`src/rtl/universal_sr_param.sv`:
```
// WIDTH-bit universal shift register with hold/shift/rotate/arith/load modes and a counted burst shift.
// Optional registered parity output enabled by defining UNIVERSAL_SR_PARITY_EN.
module universal_sr_param #(
    parameter  int WIDTH = 8,
    localparam int LW    = $clog2(WIDTH) + 1
) (
    input  logic             clk,
    input  logic             rst,
    input  logic             en,
    input  logic [2:0]       mode,
    input  logic             sin_left,
    input  logic             sin_right,
    input  logic [WIDTH-1:0] d,
    input  logic [LW-1:0]    burst_len,
    input  logic             burst_dir,
    output logic [WIDTH-1:0] q,
    output logic             sout_right,
    output logic             sout_left,
    output logic             busy,
    output logic             done
`ifdef UNIVERSAL_SR_PARITY_EN
    ,
    output logic             parity
`endif
);

    typedef enum logic [0:0] {
        IDLE  = 1'b0,
        BURST = 1'b1
    } state_t;

    state_t           state_r, state_nxt_s;
    logic [WIDTH-1:0] q_r, q_nxt_s;
    logic [LW-1:0]    count_r, count_nxt_s;
    logic             dir_r, dir_nxt_s;
    logic             done_r, done_nxt_s;

    // Requests longer than the register collapse to a full-width replacement.
    function automatic logic [LW-1:0] clamp_len(input logic [LW-1:0] len);
        if (len > LW'(WIDTH)) begin
            return LW'(WIDTH);
        end else begin
            return len;
        end
    endfunction

`ifdef UNIVERSAL_SR_PARITY_EN
    function automatic logic calc_parity(input logic [WIDTH-1:0] v);
        return ^v;
    endfunction

    logic parity_r;
    assign parity = parity_r;
`endif

    assign q          = q_r;
    assign sout_right = q_r[0];
    assign sout_left  = q_r[WIDTH-1];
    assign busy       = (state_r == BURST);
    assign done       = done_r;

    // Next-state decode for register contents, burst control and completion pulse.
    always_comb begin
        q_nxt_s     = q_r;
        state_nxt_s = state_r;
        count_nxt_s = count_r;
        dir_nxt_s   = dir_r;
        done_nxt_s  = 1'b0;
        if (en) begin
            case (state_r)
                IDLE: begin
                    case (mode)
                        3'b000: q_nxt_s = q_r;
                        3'b001: q_nxt_s = {sin_right, q_r[WIDTH-1:1]};
                        3'b010: q_nxt_s = {q_r[WIDTH-2:0], sin_left};
                        3'b011: q_nxt_s = d;
                        3'b100: q_nxt_s = {q_r[0], q_r[WIDTH-1:1]};
                        3'b101: q_nxt_s = {q_r[WIDTH-2:0], q_r[WIDTH-1]};
                        3'b110: q_nxt_s = {q_r[WIDTH-1], q_r[WIDTH-1:1]};
                        3'b111: begin
                            if (burst_len != LW'(0)) begin
                                count_nxt_s = clamp_len(burst_len);
                                dir_nxt_s   = burst_dir;
                                state_nxt_s = BURST;
                            end else begin
                                state_nxt_s = IDLE;
                            end
                        end
                        default: q_nxt_s = q_r;
                    endcase
                end
                BURST: begin
                    if (dir_r) begin
                        q_nxt_s = {q_r[WIDTH-2:0], sin_left};
                    end else begin
                        q_nxt_s = {sin_right, q_r[WIDTH-1:1]};
                    end
                    count_nxt_s = count_r - LW'(1);
                    if (count_r == LW'(1)) begin
                        state_nxt_s = IDLE;
                        done_nxt_s  = 1'b1;
                    end else begin
                        state_nxt_s = BURST;
                    end
                end
                default: begin
                    state_nxt_s = IDLE;
                    count_nxt_s = LW'(0);
                end
            endcase
        end else begin
            // Stall: everything frozen, pulse cleared.
            done_nxt_s = 1'b0;
        end
    end

    // State registers; reset wins over any in-flight burst and suppresses done.
    always_ff @(posedge clk) begin
        if (rst) begin
            q_r     <= '0;
            state_r <= IDLE;
            count_r <= '0;
            dir_r   <= 1'b0;
            done_r  <= 1'b0;
`ifdef UNIVERSAL_SR_PARITY_EN
            parity_r <= 1'b0;
`endif
        end else begin
            q_r     <= q_nxt_s;
            state_r <= state_nxt_s;
            count_r <= count_nxt_s;
            dir_r   <= dir_nxt_s;
            done_r  <= done_nxt_s;
`ifdef UNIVERSAL_SR_PARITY_EN
            parity_r <= calc_parity(q_nxt_s);
`endif
        end
    end

endmodule

```
`config.mk`:
```
export PLATFORM = asap7
export DESIGN_NAME = universal_sr_param
export DESIGN_NICKNAME = d
export VERILOG_FILES = /design/src/rtl/universal_sr_param.sv
export SDC_FILE = /design/constraint.sdc
export NUM_CORES = 1
export LEC_CHECK = 0
export BUFFER_PORTS_ARGS = -buffer_cell BUFx2_ASAP7_75t_R
export CORE_MARGIN = 2.5
export CORE_UTILIZATION = 28
export CORNER = BC
export CTS_BUF_LIST = BUFx4_ASAP7_75t_R
export DETAILED_ROUTE_END_ITERATION = 10
export GPL_ROUTABILITY_DRIVEN = 0
export GPL_TIMING_DRIVEN = 0
export PLACE_DENSITY = 0.48
export SYNTH_ARGS = -nofsm -noshare
export SYNTH_HDL_FRONTEND = slang
export SYNTH_SLANG_ARGS = --single-unit
```
`constraint.sdc`:
```
# times in ps, capacitances in fF
create_clock -name clk -period 280 [get_ports clk]
set_clock_uncertainty 5 [all_clocks]
set_input_delay 14 -clock clk [delete_from_list [all_inputs] [get_ports clk]]
set_output_delay 14 -clock clk [all_outputs]
set_load 5 [all_outputs]
```
# After elaboration in Yosys (flattened, before gate mapping)
# Cells that the tools add are included.
# totals
ramBits,0
ff_bits,15
n_memories,0
out_inout_bits,12
rom_bits,0
latchBits,0
# classes
n_bitwise,2
eq_ne,13
shifts,0
multipliers,0
magnitude_cmp,1
div_mod_pow,0
n_reduce_logical,6
addsub,1
n_mux,12
# op_table
cell,n
$pmux 8 s6,1
$pmux 8 s2,1
$eq 3x3->1 const B,4
$mux 4,3
$mux 8,1
$pmux 4 s2,1
$ne 7x1->1 const B,1
$eq 3x2->1 const B,2
$ne 6x1->1 const B,1
$reduce_and 3->1,2
$eq 4x1->1 const B,1
$gt 4x4->1 const B,1
$mux 1,4
$ne 2x2->1 const B,2
$reduce_and 4->1,1
$reduce_bool 4->1,1
$sub 4x1->4 const B,1
$eq 3x1->1 const B,1
$reduce_or 3->1,1
$ne 2x1->1 const B,1
$not 1->1,2
$pmux 1 s2,1
$reduce_and 2->1,1

# Longest topological paths before layout
# Gate-level depths: netlist of the first run.
# depth
ltp_word,5
depth_mapped,6
depth_no_buf,5

# Worst setup path before layout of the first run
# No wires, ideal clock.
# synth_path
kind,register to register
start,"register state_r, in the netlist busy"
end,register count_r[3]
setup_time_ps,15.2
t_arrival_ps,147.7
period_less_slack_ps,167.9
setup_slack_ps,112.1
required_time_ps,259.8
path_stages_with_launch,6
path_cell_list,DFFHQNx1 > INVx1 > AO21x2 > NAND2x2 > AO221x1 > OA211x2
# synth_via
elab_chain_len,3
# synth_lines
item,line_no,rtl
from (decl),32,"state_t state_r, state_nxt_s;"
from (signal assigned),130,state_r <= state_nxt_s;
$not 1->1 (no source line),n/a,
$ne 2x1->1 (no source line) or $ne 2x2->1 (tied branches),n/a,
$reduce_and 3->1 (no source line),n/a,
to (signal assigned),131,count_r <= count_nxt_s;
to (decl),34,"logic [LW-1:0] count_r, count_nxt_s;"
# Several ways; a longest one is shown, not always the timed one.
# A chain may end at the register's enable or synchronous reset.

# Worst setup path in the final report of the first run
# layout_path
start,"register state_r, in the netlist busy"
end,output port busy
# layout_lines
item,line_no,rtl
to (decl),19,"output logic busy,"
# No word-level cell between the ends.

==> impl_metrics.env, run 1 <==
export IMPL_cts_buffers=3
export IMPL_synthCells=161
export IMPL_ys_async_sr_fraction_pct=0
export IMPL_regArea_sq_um=4.37
export IMPL_powerDensity_nw_per_um2=9890
export IMPL_vias_per_cell=6.24
export IMPL_max_freq_ghz=4.77
export IMPL_synth_nets=182
export IMPL_slew_viol_final=0
export IMPL_cts_root_buffer_cell="BUFx4"
export IMPL_cts_sinks=15
export IMPL_routed_wl_microns=508
export IMPL_hold_path_class="primary input to register"
export IMPL_post_route_min_period_ps=210
export IMPL_post_route_period_util_pct=74.9
export IMPL_wirelength_m2_microns=189
export IMPL_dp_hpwl_microns=403
export IMPL_min_path_cells=3
export IMPL_synth_cell_types=28
export IMPL_wl_per_cell_microns=1.99
export IMPL_status="finished, final reports clean"
export IMPL_grt_use_total_pct=3.62
export IMPL_max_cap_viol_count=0
export IMPL_rows=28
export IMPL_cp_startpoint="busy"
export IMPL_cts_tree="done"
export IMPL_start_kind="register"
export IMPL_r2r_cells=5
export IMPL_vias=1591
export IMPL_ir_drop_v=0.00318
export IMPL_io_pins=33
export IMPL_dieArea_sq_um=168
export IMPL_seq_area_frac_synth_pct=24.7
export IMPL_grt_pass1_vias=1564
export IMPL_cts_clk_slew_worst_paths_ps=16
export IMPL_cts_resized=0
export IMPL_worstSetupEndpointType="output port"
export IMPL_start_util_pct=29.7
export IMPL_multiInputGateArea_sq_um=11.6
export IMPL_synth_top_cell_by_area="DFFHQNx1"
export IMPL_syn_area_sq_um=17.7
export IMPL_ys_ff_latch=15
export IMPL_insertion_delay_ps=38
export IMPL_hp_start="burst_dir"
export IMPL_postCtsSetupBuffers=0
export IMPL_dr_wl_m4_microns=64
export IMPL_core_area_sq_um=59.6
export IMPL_area_growth_pct=25.3
export IMPL_slew_headroom_pct=81.3
export IMPL_avgSynthCellArea_sq_um=0.110
export IMPL_fillCellCount=333
export IMPL_num_antenna_cells=0
export IMPL_timing_rr_start="busy"
export IMPL_synth_common_cells="AND3x1 (21), INVx1 (19), AO21x1 (15), DFFHQNx1 (15), NAND2x1 (14)"
export IMPL_clockBufferDepth=2
export IMPL_fp_dieW_microns=13.0
export IMPL_drive_gt1_share_pct=42.2
export IMPL_netlist_area_leader_share_pct=24.7
export IMPL_yosys_top_cells_area="DFFHQNx1 (25%), AND3x1 (10%), AO21x1 (7.4%)"
export IMPL_die_h_microns=13.0
export IMPL_first_iter_violations=25
export IMPL_fin_hold_ws_ps=2.00
export IMPL_tns_ps=0
export IMPL_grt_pass1_wl_microns=772
export IMPL_setup_viol_count_final=0
export IMPL_worst_slew_pin_slew_ps=59.7
export IMPL_drc_errors=0
export IMPL_wl_m3_microns=224
export IMPL_dr_pass1_iters=2
export IMPL_synth_most_common_cell="AND3x1"
export IMPL_synthFlopType="DFFHQNx1"
export IMPL_critPathKind="register to output port"
export IMPL_utilization_pct=37.2
export IMPL_rsz0062_at_grt="false"
export IMPL_final_hold_viol_count=0
export IMPL_htree_levels=1
export IMPL_worstPathRequired_ps=261
export IMPL_p_leak_uw=0.0152
export IMPL_grt_max_degree=11
export IMPL_ys_warn_count=1
export IMPL_overflow=0
export IMPL_ant_nets=0
export IMPL_io_buffers=30
export IMPL_critPathArrivalTime_ps=191
export IMPL_worstPathMaxFanout=10
export IMPL_total_power_uw=219
export IMPL_layout_nets=221
[registers in the layout, indices dropped and copies added (netlist names)]
| name | flops |
|---|---|
| busy | 1 |
| count_r | 4 |
| dir_r | 1 |
| done | 1 |
| q | 8 |
[critical path, stage by stage (launching register included)]
cell	delay, ps
DFFHQNx1	50
INVx1	37
BUFx2	36
BUFx2	26
[where the power goes]
| part | switching, uW | internal [uW] | leakage (uW) | total (uW) |
|---|---|---|---|---|
| sequential | 4.12 | 86.3 | 0.00246 | 90.4 |
| clock | 29.7 | 26.9 | 0.000261 | 56.5 |
| combinational | 37.0 | 35.3 | 0.0125 | 72.3 |
| total | 70.7 | 148 | 0.0152 | 219 |
[final timing paths]
path / slack, ps / endpoint
setup / recovery: 70 / busy
hold / removal: 2 / dir_r
setup reg to reg: 98 / count_r[3]
hold reg to reg: 47 / count_r[2]
[layer usage]
layer | GRT usage (%) | up-vias | part of all wire (%)
M4 | 2.31 | 16 | 13
M5 | 1.36 | 0 | 5.9
M1 | - | 648 | -
M6 | 0 | 0 | 0
M3 | 6.95 | 88 | 44
M7 | 0 | - | 0
M2 | 7.07 | 839 | 37
[cell type report]
type,count,area share (%)
Tap cell,56,7.36
Inverter,20,4.01
Buffer,9,3.62
Timing Repair Buffer,34,11.2
Clock inverter,1,0.263
Multi-Input combinational cell,117,52.5
Sequential cell,15,19.7
Clock buffer,3,1.38
[cells by family after synthesis]
kind of cell	share of synthesized area, %
DFF	24.7
buffers and inverters	9.56
xor gates and xnor gates	0.906
and+or+nand+nor	35.9
AOI/OAI and AO/OA	28.9
[cell usage in the layout (no fill, tap or decap), types with 3 or more instances in the layout]
master / netlist / routed
BUFx4: 0 / 3
AO21x1: 15 / 15
DFFHQNx1: 15 / 15
OAI21x1: 3 / 3
NAND2x1: 14 / 14
OA211x2: 8 / 8
AND3x1: 21 / 21
AO32x1: 7 / 7
OR3x1: 3 / 3
AND2x2: 11 / 11
BUFx2: 7 / 41
AOI21x1: 4 / 4
INVx1: 19 / 19
OA21x2: 8 / 8
OR4x1: 8 / 8
[repair_timing]
item | in CTS | in global routing
hold endpoints to repair | 3 | 0
hold buffers | 4 | 0
setup endpoints to repair | 0 | 0
[stage by stage]
stage,instances,worst slack [ps],instance area [sq um]
finish,255,70.2,22.2
global route,255,61.5,22.2
CTS,255,69.3,22.2
detailed placement,247,94.3,21.5
global placement,247,92.5,21.5
floorplan,161,112,17.7
Power figures use the tool's default switching activity.
==> run 2: changes to the inputs <==
Settings changed: ABC_AREA set to 1, PLACE_DENSITY 0.48 to 0.49.
Clock period 280 ps to 185 ps, I/O delays scaled along.
==> run 2 against run 1 <==
  * Sequential share of layout area decreased by 2.5 points
  * First-iteration DRC count decreased by 36%
  * Sequential power increased by 50%
  * Flip-flop and latch count unchanged
  * Hold slack got worse by 0.56 ps
  * Critical path depth unchanged
  * Combinational power increased by 74%
  * Clock-buffer cell count increased by 1
  * Worst setup slack got worse by 58 ps
  * Register-to-register slack got worse by 74 ps
  * Final cell count increased by 11%
  * Power increased by 63%
==> impl_metrics.env, run 2 <==
export IMPL_post_route_min_period_ps=172
export IMPL_final_hold_viol_count=0
export IMPL_wl_per_cell_microns=1.68
export IMPL_hp_start="en"
export IMPL_first_iter_violations=16
export IMPL_synth_top_cell_by_area="DFFHQNx1"
export IMPL_slew_headroom_pct=78.3
export IMPL_max_stage_delay_ps=46
export IMPL_path_cells="INVx2 -> BUFx3 -> BUFx2"
export IMPL_cts_tree="done"
export IMPL_synth_adder_area_share_pct=0
export IMPL_synth_xor_area_share_pct=1.62
export IMPL_insertion_delay_ps=38
export IMPL_min_to="done"
export IMPL_synthCells=172
export IMPL_critPathKind="register to output port"
export IMPL_fin_area_sq_um=25.4
export IMPL_critPathArrivalTime_ps=158
export IMPL_htree_levels=1
export IMPL_fp_dieW_microns=13.4
export IMPL_setup_viol_count_final=0
export IMPL_dp_hpwl_microns=378
export IMPL_routed_wl_microns=475
export IMPL_mostFrequentLayoutCells="BUFx2 (52), NOR2x1 (26), AOI21x1 (23)"
export IMPL_grt_max_degree=11
export IMPL_p_leak_uw=0.0149
export IMPL_io_pins=33
export IMPL_syn_area_sq_um=19.8
export IMPL_seq_area_frac_synth_pct=22.1
export IMPL_worst_slew_pin_slew_ps=69.5
export IMPL_synthFlopType="DFFHQNx1"
export IMPL_ir_drop_v=0.00310
export IMPL_die_h_microns=13.4
export IMPL_timing_rr_start="dir_r"
export IMPL_io_buffers=30
export IMPL_grt_pass1_wl_microns=775
export IMPL_slew_viol_final=0
export IMPL_ys_async_sr_fraction_pct=0
export IMPL_cts_clk_slew_worst_paths_ps=14
export IMPL_synth_comb_area_leader="compound AO/OA/AOI/OAI gates"
export IMPL_vias_per_cell=5.50
export IMPL_max_cap_viol_count=0
export IMPL_total_power_uw=356
export IMPL_powerDensity_nw_per_um2=14000
export IMPL_dr_pass1_iters=2
export IMPL_overflow=0
export IMPL_largest_register_ffs=8
export IMPL_cts_buffers=3
export IMPL_start_util_pct=29.2
export IMPL_r2r_cells=6
export IMPL_ant_nets=0
export IMPL_worstPathMaxFanout=10
export IMPL_worstPathRequired_ps=171
export IMPL_rows=30
export IMPL_avgSynthCellArea_sq_um=0.115
export IMPL_dieArea_sq_um=180
export IMPL_synth_nets=193
export IMPL_rsz0062_at_grt="false"
export IMPL_num_antenna_cells=0
export IMPL_cts_root_buffer_cell="BUFx4"
export IMPL_vias=1556
export IMPL_placed_area_sq_um=23.7
export IMPL_ys_warn_count=1
export IMPL_utilization_pct=37.5
export IMPL_final_common_cell="BUFx2"
export IMPL_r2r_end="q[4]"
export IMPL_netlist_area_leader_share_pct=22.1
export IMPL_max_freq_ghz=5.80
export IMPL_synth_common_cells="NOR2x1 (26), AOI21x1 (23), INVx1 (21), OAI21x1 (21), DFFHQNx1 (15)"
export IMPL_status="finished, final reports clean"
export IMPL_yosys_top_cells_area="DFFHQNx1 (22%), AOI21x1 (14%), OAI21x1 (12%)"
export IMPL_area_growth_pct=28.3
export IMPL_cts_sinks=15
export IMPL_drc_errors=0
export IMPL_drive_gt1_share_pct=36.3
export IMPL_synth_simple_area_share_pct=31.3
export IMPL_cp_startpoint="busy"
export IMPL_ys_ff_latch=15
export IMPL_min_path_cells=3
export IMPL_synth_cell_types=26
export IMPL_synth_compound_area_share_pct=35.6
export IMPL_grt_pass1_vias=1590
export IMPL_tns_ps=0
export IMPL_worstSetupEndpointType="output port"
export IMPL_r2r_slack_ps=24
export IMPL_synth_most_common_cell="NOR2x1"
export IMPL_post_route_period_util_pct=93.2
export IMPL_layout_nets=245
export IMPL_core_area_sq_um=67.8
export IMPL_clockBufferDepth=2
export IMPL_hold_path_class="primary input to register"
export IMPL_start_kind="register"
export IMPL_slowest_stage="DFFHQNx1"
export IMPL_grt_use_total_pct=3.32
==> run 2: cell types whose count changed after synthesis, moves of 4 or more <==
cell / delta
AND3x1: -19
AOI21x1: +19
AND2x2: -5
AO21x1: -4
NOR2x1: +24
AO32x1: -7
OA21x2: -4
OR4x1: -7
OA211x2: -8
OAI21x1: +18
==> run 2: worst max-delay path by stage <==
stage	endpoint	slack (ps)	depth (start not counted)
floorplan	q[0]	25	6
global route	busy	7	3
finish	busy	13	3
detailed placement	q[4]	17	6
global placement	q[5]	17	6
CTS	busy	4	3
==> run 2: layout make-up <==
class	instances	area [sq um]
multi-input combinational	126	13.6
tap	60	1.75
timing repair buffer	47	3.43
inverter	22	1.02
fill	390	42.4
sequential	15	4.37
clock buffer	4	0.408
buffer	9	0.860
==> run 2: stage by stage <==
stage / setup slack, ps / hold WS, ps / std cells
after CTS: 4.32 / 1.47 / 283
after floorplan: 25.1 / 7.06 / 172
final: 12.5 / 1.44 / 283
after global placement: 17.4 / 20.7 / 262
after detailed placement: 17.0 / 21.3 / 262
after global routing: 6.51 / 2.15 / 283
==> run 2: power breakdown <==
group	internal (uW)	switching, uW	leakage [uW]	total [uW]
combinational	52.2	73.4	0.0121	126
sequential	130	5.87	0.00246	136
clock	51.6	42.8	0.000304	94.4
total	234	122	0.0149	356
==> run 2: critical path: cells and delay by family, from the launching register on <==
kind | cells | cell delay (ps)
DFF | 1 | 46
buffers and inverters | 3 | 71
==> run 2: routing by layer <==
layer | routed length, microns | track usage [%]
M7 | 0 | 0
M3 | 228 | 6.73
M2 | 192 | 6.78
M4 | 27 | 1.39
M6 | 0 | 0
M5 | 26 | 1.19
==> run 2: cells by family after synthesis <==
group	Yosys count
compound gates	63
buf+inv	31
simple gates	61
flops	15
xor+xnor	2
==> run 2: what timing repair did <==
action / 4_1_cts / 5_1_grt
hold buffers: 17 / 0
setup buffers: 0 / 0
gates resized for setup: 1 / 1
pin swaps: 0 / 0
setup endpoints to repair: 1 / 1
endpoints found under the hold margin: 15 / 0
==> run 3: changes to the inputs <==
Settings changed: PLACE_DENSITY 0.49 to 0.62.
==> run 3 against run 2 <==
  * Hold slack gained 3.3 ps
  * Die area is the same
  * Non-clock buffer count grew 1
  * Power shrank 2.6%
  * Largest cell class unchanged
  * Largest power group unchanged
==> impl_metrics.env, run 3 (synthesis results as in run 2) <==
export IMPL_cts_sinks=15
export IMPL_slew_headroom_pct=78.7
export IMPL_die_h_microns=13.4
export IMPL_finalWorstSetupSlack_ps=5.83
export IMPL_rsz0062_at_grt="false"
export IMPL_routed_wl_microns=453
export IMPL_max_stage_delay_ps=44
export IMPL_drc_errors=0
export IMPL_wl_per_cell_microns=1.60
export IMPL_ant_nets=0
export IMPL_slew_viol_final=0
export IMPL_io_pins=33
export IMPL_final_hold_viol_count=0
export IMPL_start_util_pct=29.2
export IMPL_dieArea_sq_um=180
export IMPL_slowest_stage="DFFHQNx1"
export IMPL_cts_clk_slew_worst_paths_ps=15
export IMPL_grt_pass1_wl_microns=758
export IMPL_p_leak_uw=0.0149
export IMPL_core_area_sq_um=67.8
export IMPL_dr_pass1_iters=3
export IMPL_crit_family="buffers and inverters"
export IMPL_postCtsSetupBuffers=0
export IMPL_placed_area_sq_um=23.7
export IMPL_multiInputGateArea_sq_um=13.6
export IMPL_max_freq_ghz=5.58
export IMPL_fin_area_sq_um=25.4
export IMPL_status="finished, final reports clean"
export IMPL_setup_viol_count_final=0
export IMPL_drive_gt1_share_pct=36.2
export IMPL_pre_cts_ws_ps=19.5
export IMPL_worst_slew_pin_slew_ps=68.1
export IMPL_start_kind="register"
export IMPL_tns_ps=0
export IMPL_cts_buffers=3
export IMPL_hold_path_class="primary input to register"
export IMPL_mostFrequentLayoutCells="BUFx2 (53), NOR2x1 (26), AOI21x1 (23)"
export IMPL_layout_nets=246
export IMPL_first_iter_violations=46
export IMPL_fp_dieW_microns=13.4
export IMPL_insertion_delay_ps=38
export IMPL_largest_register_ffs=8
export IMPL_critPathArrivalTime_ps=165
export IMPL_final_common_cell="BUFx2"
export IMPL_io_buffers=30
export IMPL_clockBufferDepth=2
export IMPL_total_power_uw=347
export IMPL_max_cap_viol_count=0
export IMPL_vias_per_cell=5.54
export IMPL_worstPathMaxFanout=10
export IMPL_num_antenna_cells=0
export IMPL_fin_hold_ws_ps=4.73
export IMPL_post_route_period_util_pct=96.8
export IMPL_area_growth_pct=28.4
export IMPL_rows=30
export IMPL_worstSetupEndpointType="output port"
export IMPL_regArea_sq_um=4.37
export IMPL_path_buf_inv=3
export IMPL_grt_use_total_pct=3.19
export IMPL_fillCellCount=354
export IMPL_ir_drop_v=0.00273
export IMPL_vias=1573
export IMPL_post_route_min_period_ps=179
export IMPL_path_cells="INVx1 -> BUFx3 -> BUFx2"
export IMPL_critPathKind="register to output port"
export IMPL_cts_root_buffer_cell="BUFx4"
export IMPL_overflow=0
export IMPL_dp_hpwl_microns=369
export IMPL_grt_max_degree=11
export IMPL_worstPathRequired_ps=171
export IMPL_powerDensity_nw_per_um2=13600
export IMPL_htree_levels=1
export IMPL_grt_pass1_vias=1572
export IMPL_cts_tree="done"
run 3: routing by layer:
layer | global-route usage [%] | vias to the layer above | routed length, microns
M7 | 0 | - | 0
M6 | 0 | 0 | 0
M5 | 0.945 | 0 | 22
M4 | 1.44 | 18 | 32
M3 | 5.93 | 62 | 206
M2 | 7.22 | 823 | 191
M1 | - | 670 | -
run 3: power by group:
| group | internal, uW | leakage [uW] | switching [uW] |
|---|---|---|---|
| Combinational | 52.5 | 0.0121 | 73.4 |
| Clock | 40.7 | 0.000261 | 44.1 |
| Sequential | 130 | 0.00246 | 5.83 |
| Total | 224 | 0.0149 | 123 |
run 3: timing repair:
action                                  4_1_cts  5_1_grt
endpoints found under the setup margin        1        0
gates resized for setup                       1        0
hold buffers                                 18        0
endpoints found under the hold margin        15        0
run 3: cell type report:
type,instances,share of cell area (%)
Multi-Input combinational cell,126,53.4
Sequential cell,15,17.2
Timing Repair Buffer,48,13.8
Tap cell,60,6.88
Inverter,22,3.96
Buffer,9,3.38
Clock buffer,3,1.20
Clock inverter,1,0.229
run 3: worst register-to-register path, stage by stage (launching register included):
cell and delay [ps]:
DFFHQNx1 45, INVx1 22, AND2x2 24, AOI21x1 27, NOR2x1 15, NOR2x1 9
BUFx2 13
run 3: stage by stage:
| step | cells | utilization (%) |
|---|---|---|
| after floorplan | 172 | - |
| after global placement | 262 | 35.0 |
| after detailed placement | 262 | 35.0 |
| after CTS | 284 | 37.5 |
| after global routing | 284 | 37.5 |
| final | 284 | 37.5 |
run 3: final timing paths:
kind	startpoint	endpoint	slack (ps)	depth (start not counted)
worst max register to register	busy	count_r[0]	20	6
worst min-delay path	mode[0]	q[0]	5	6
worst min register to register	q[0]	q[1]	47	3
worst max-delay path	busy	busy	6	3
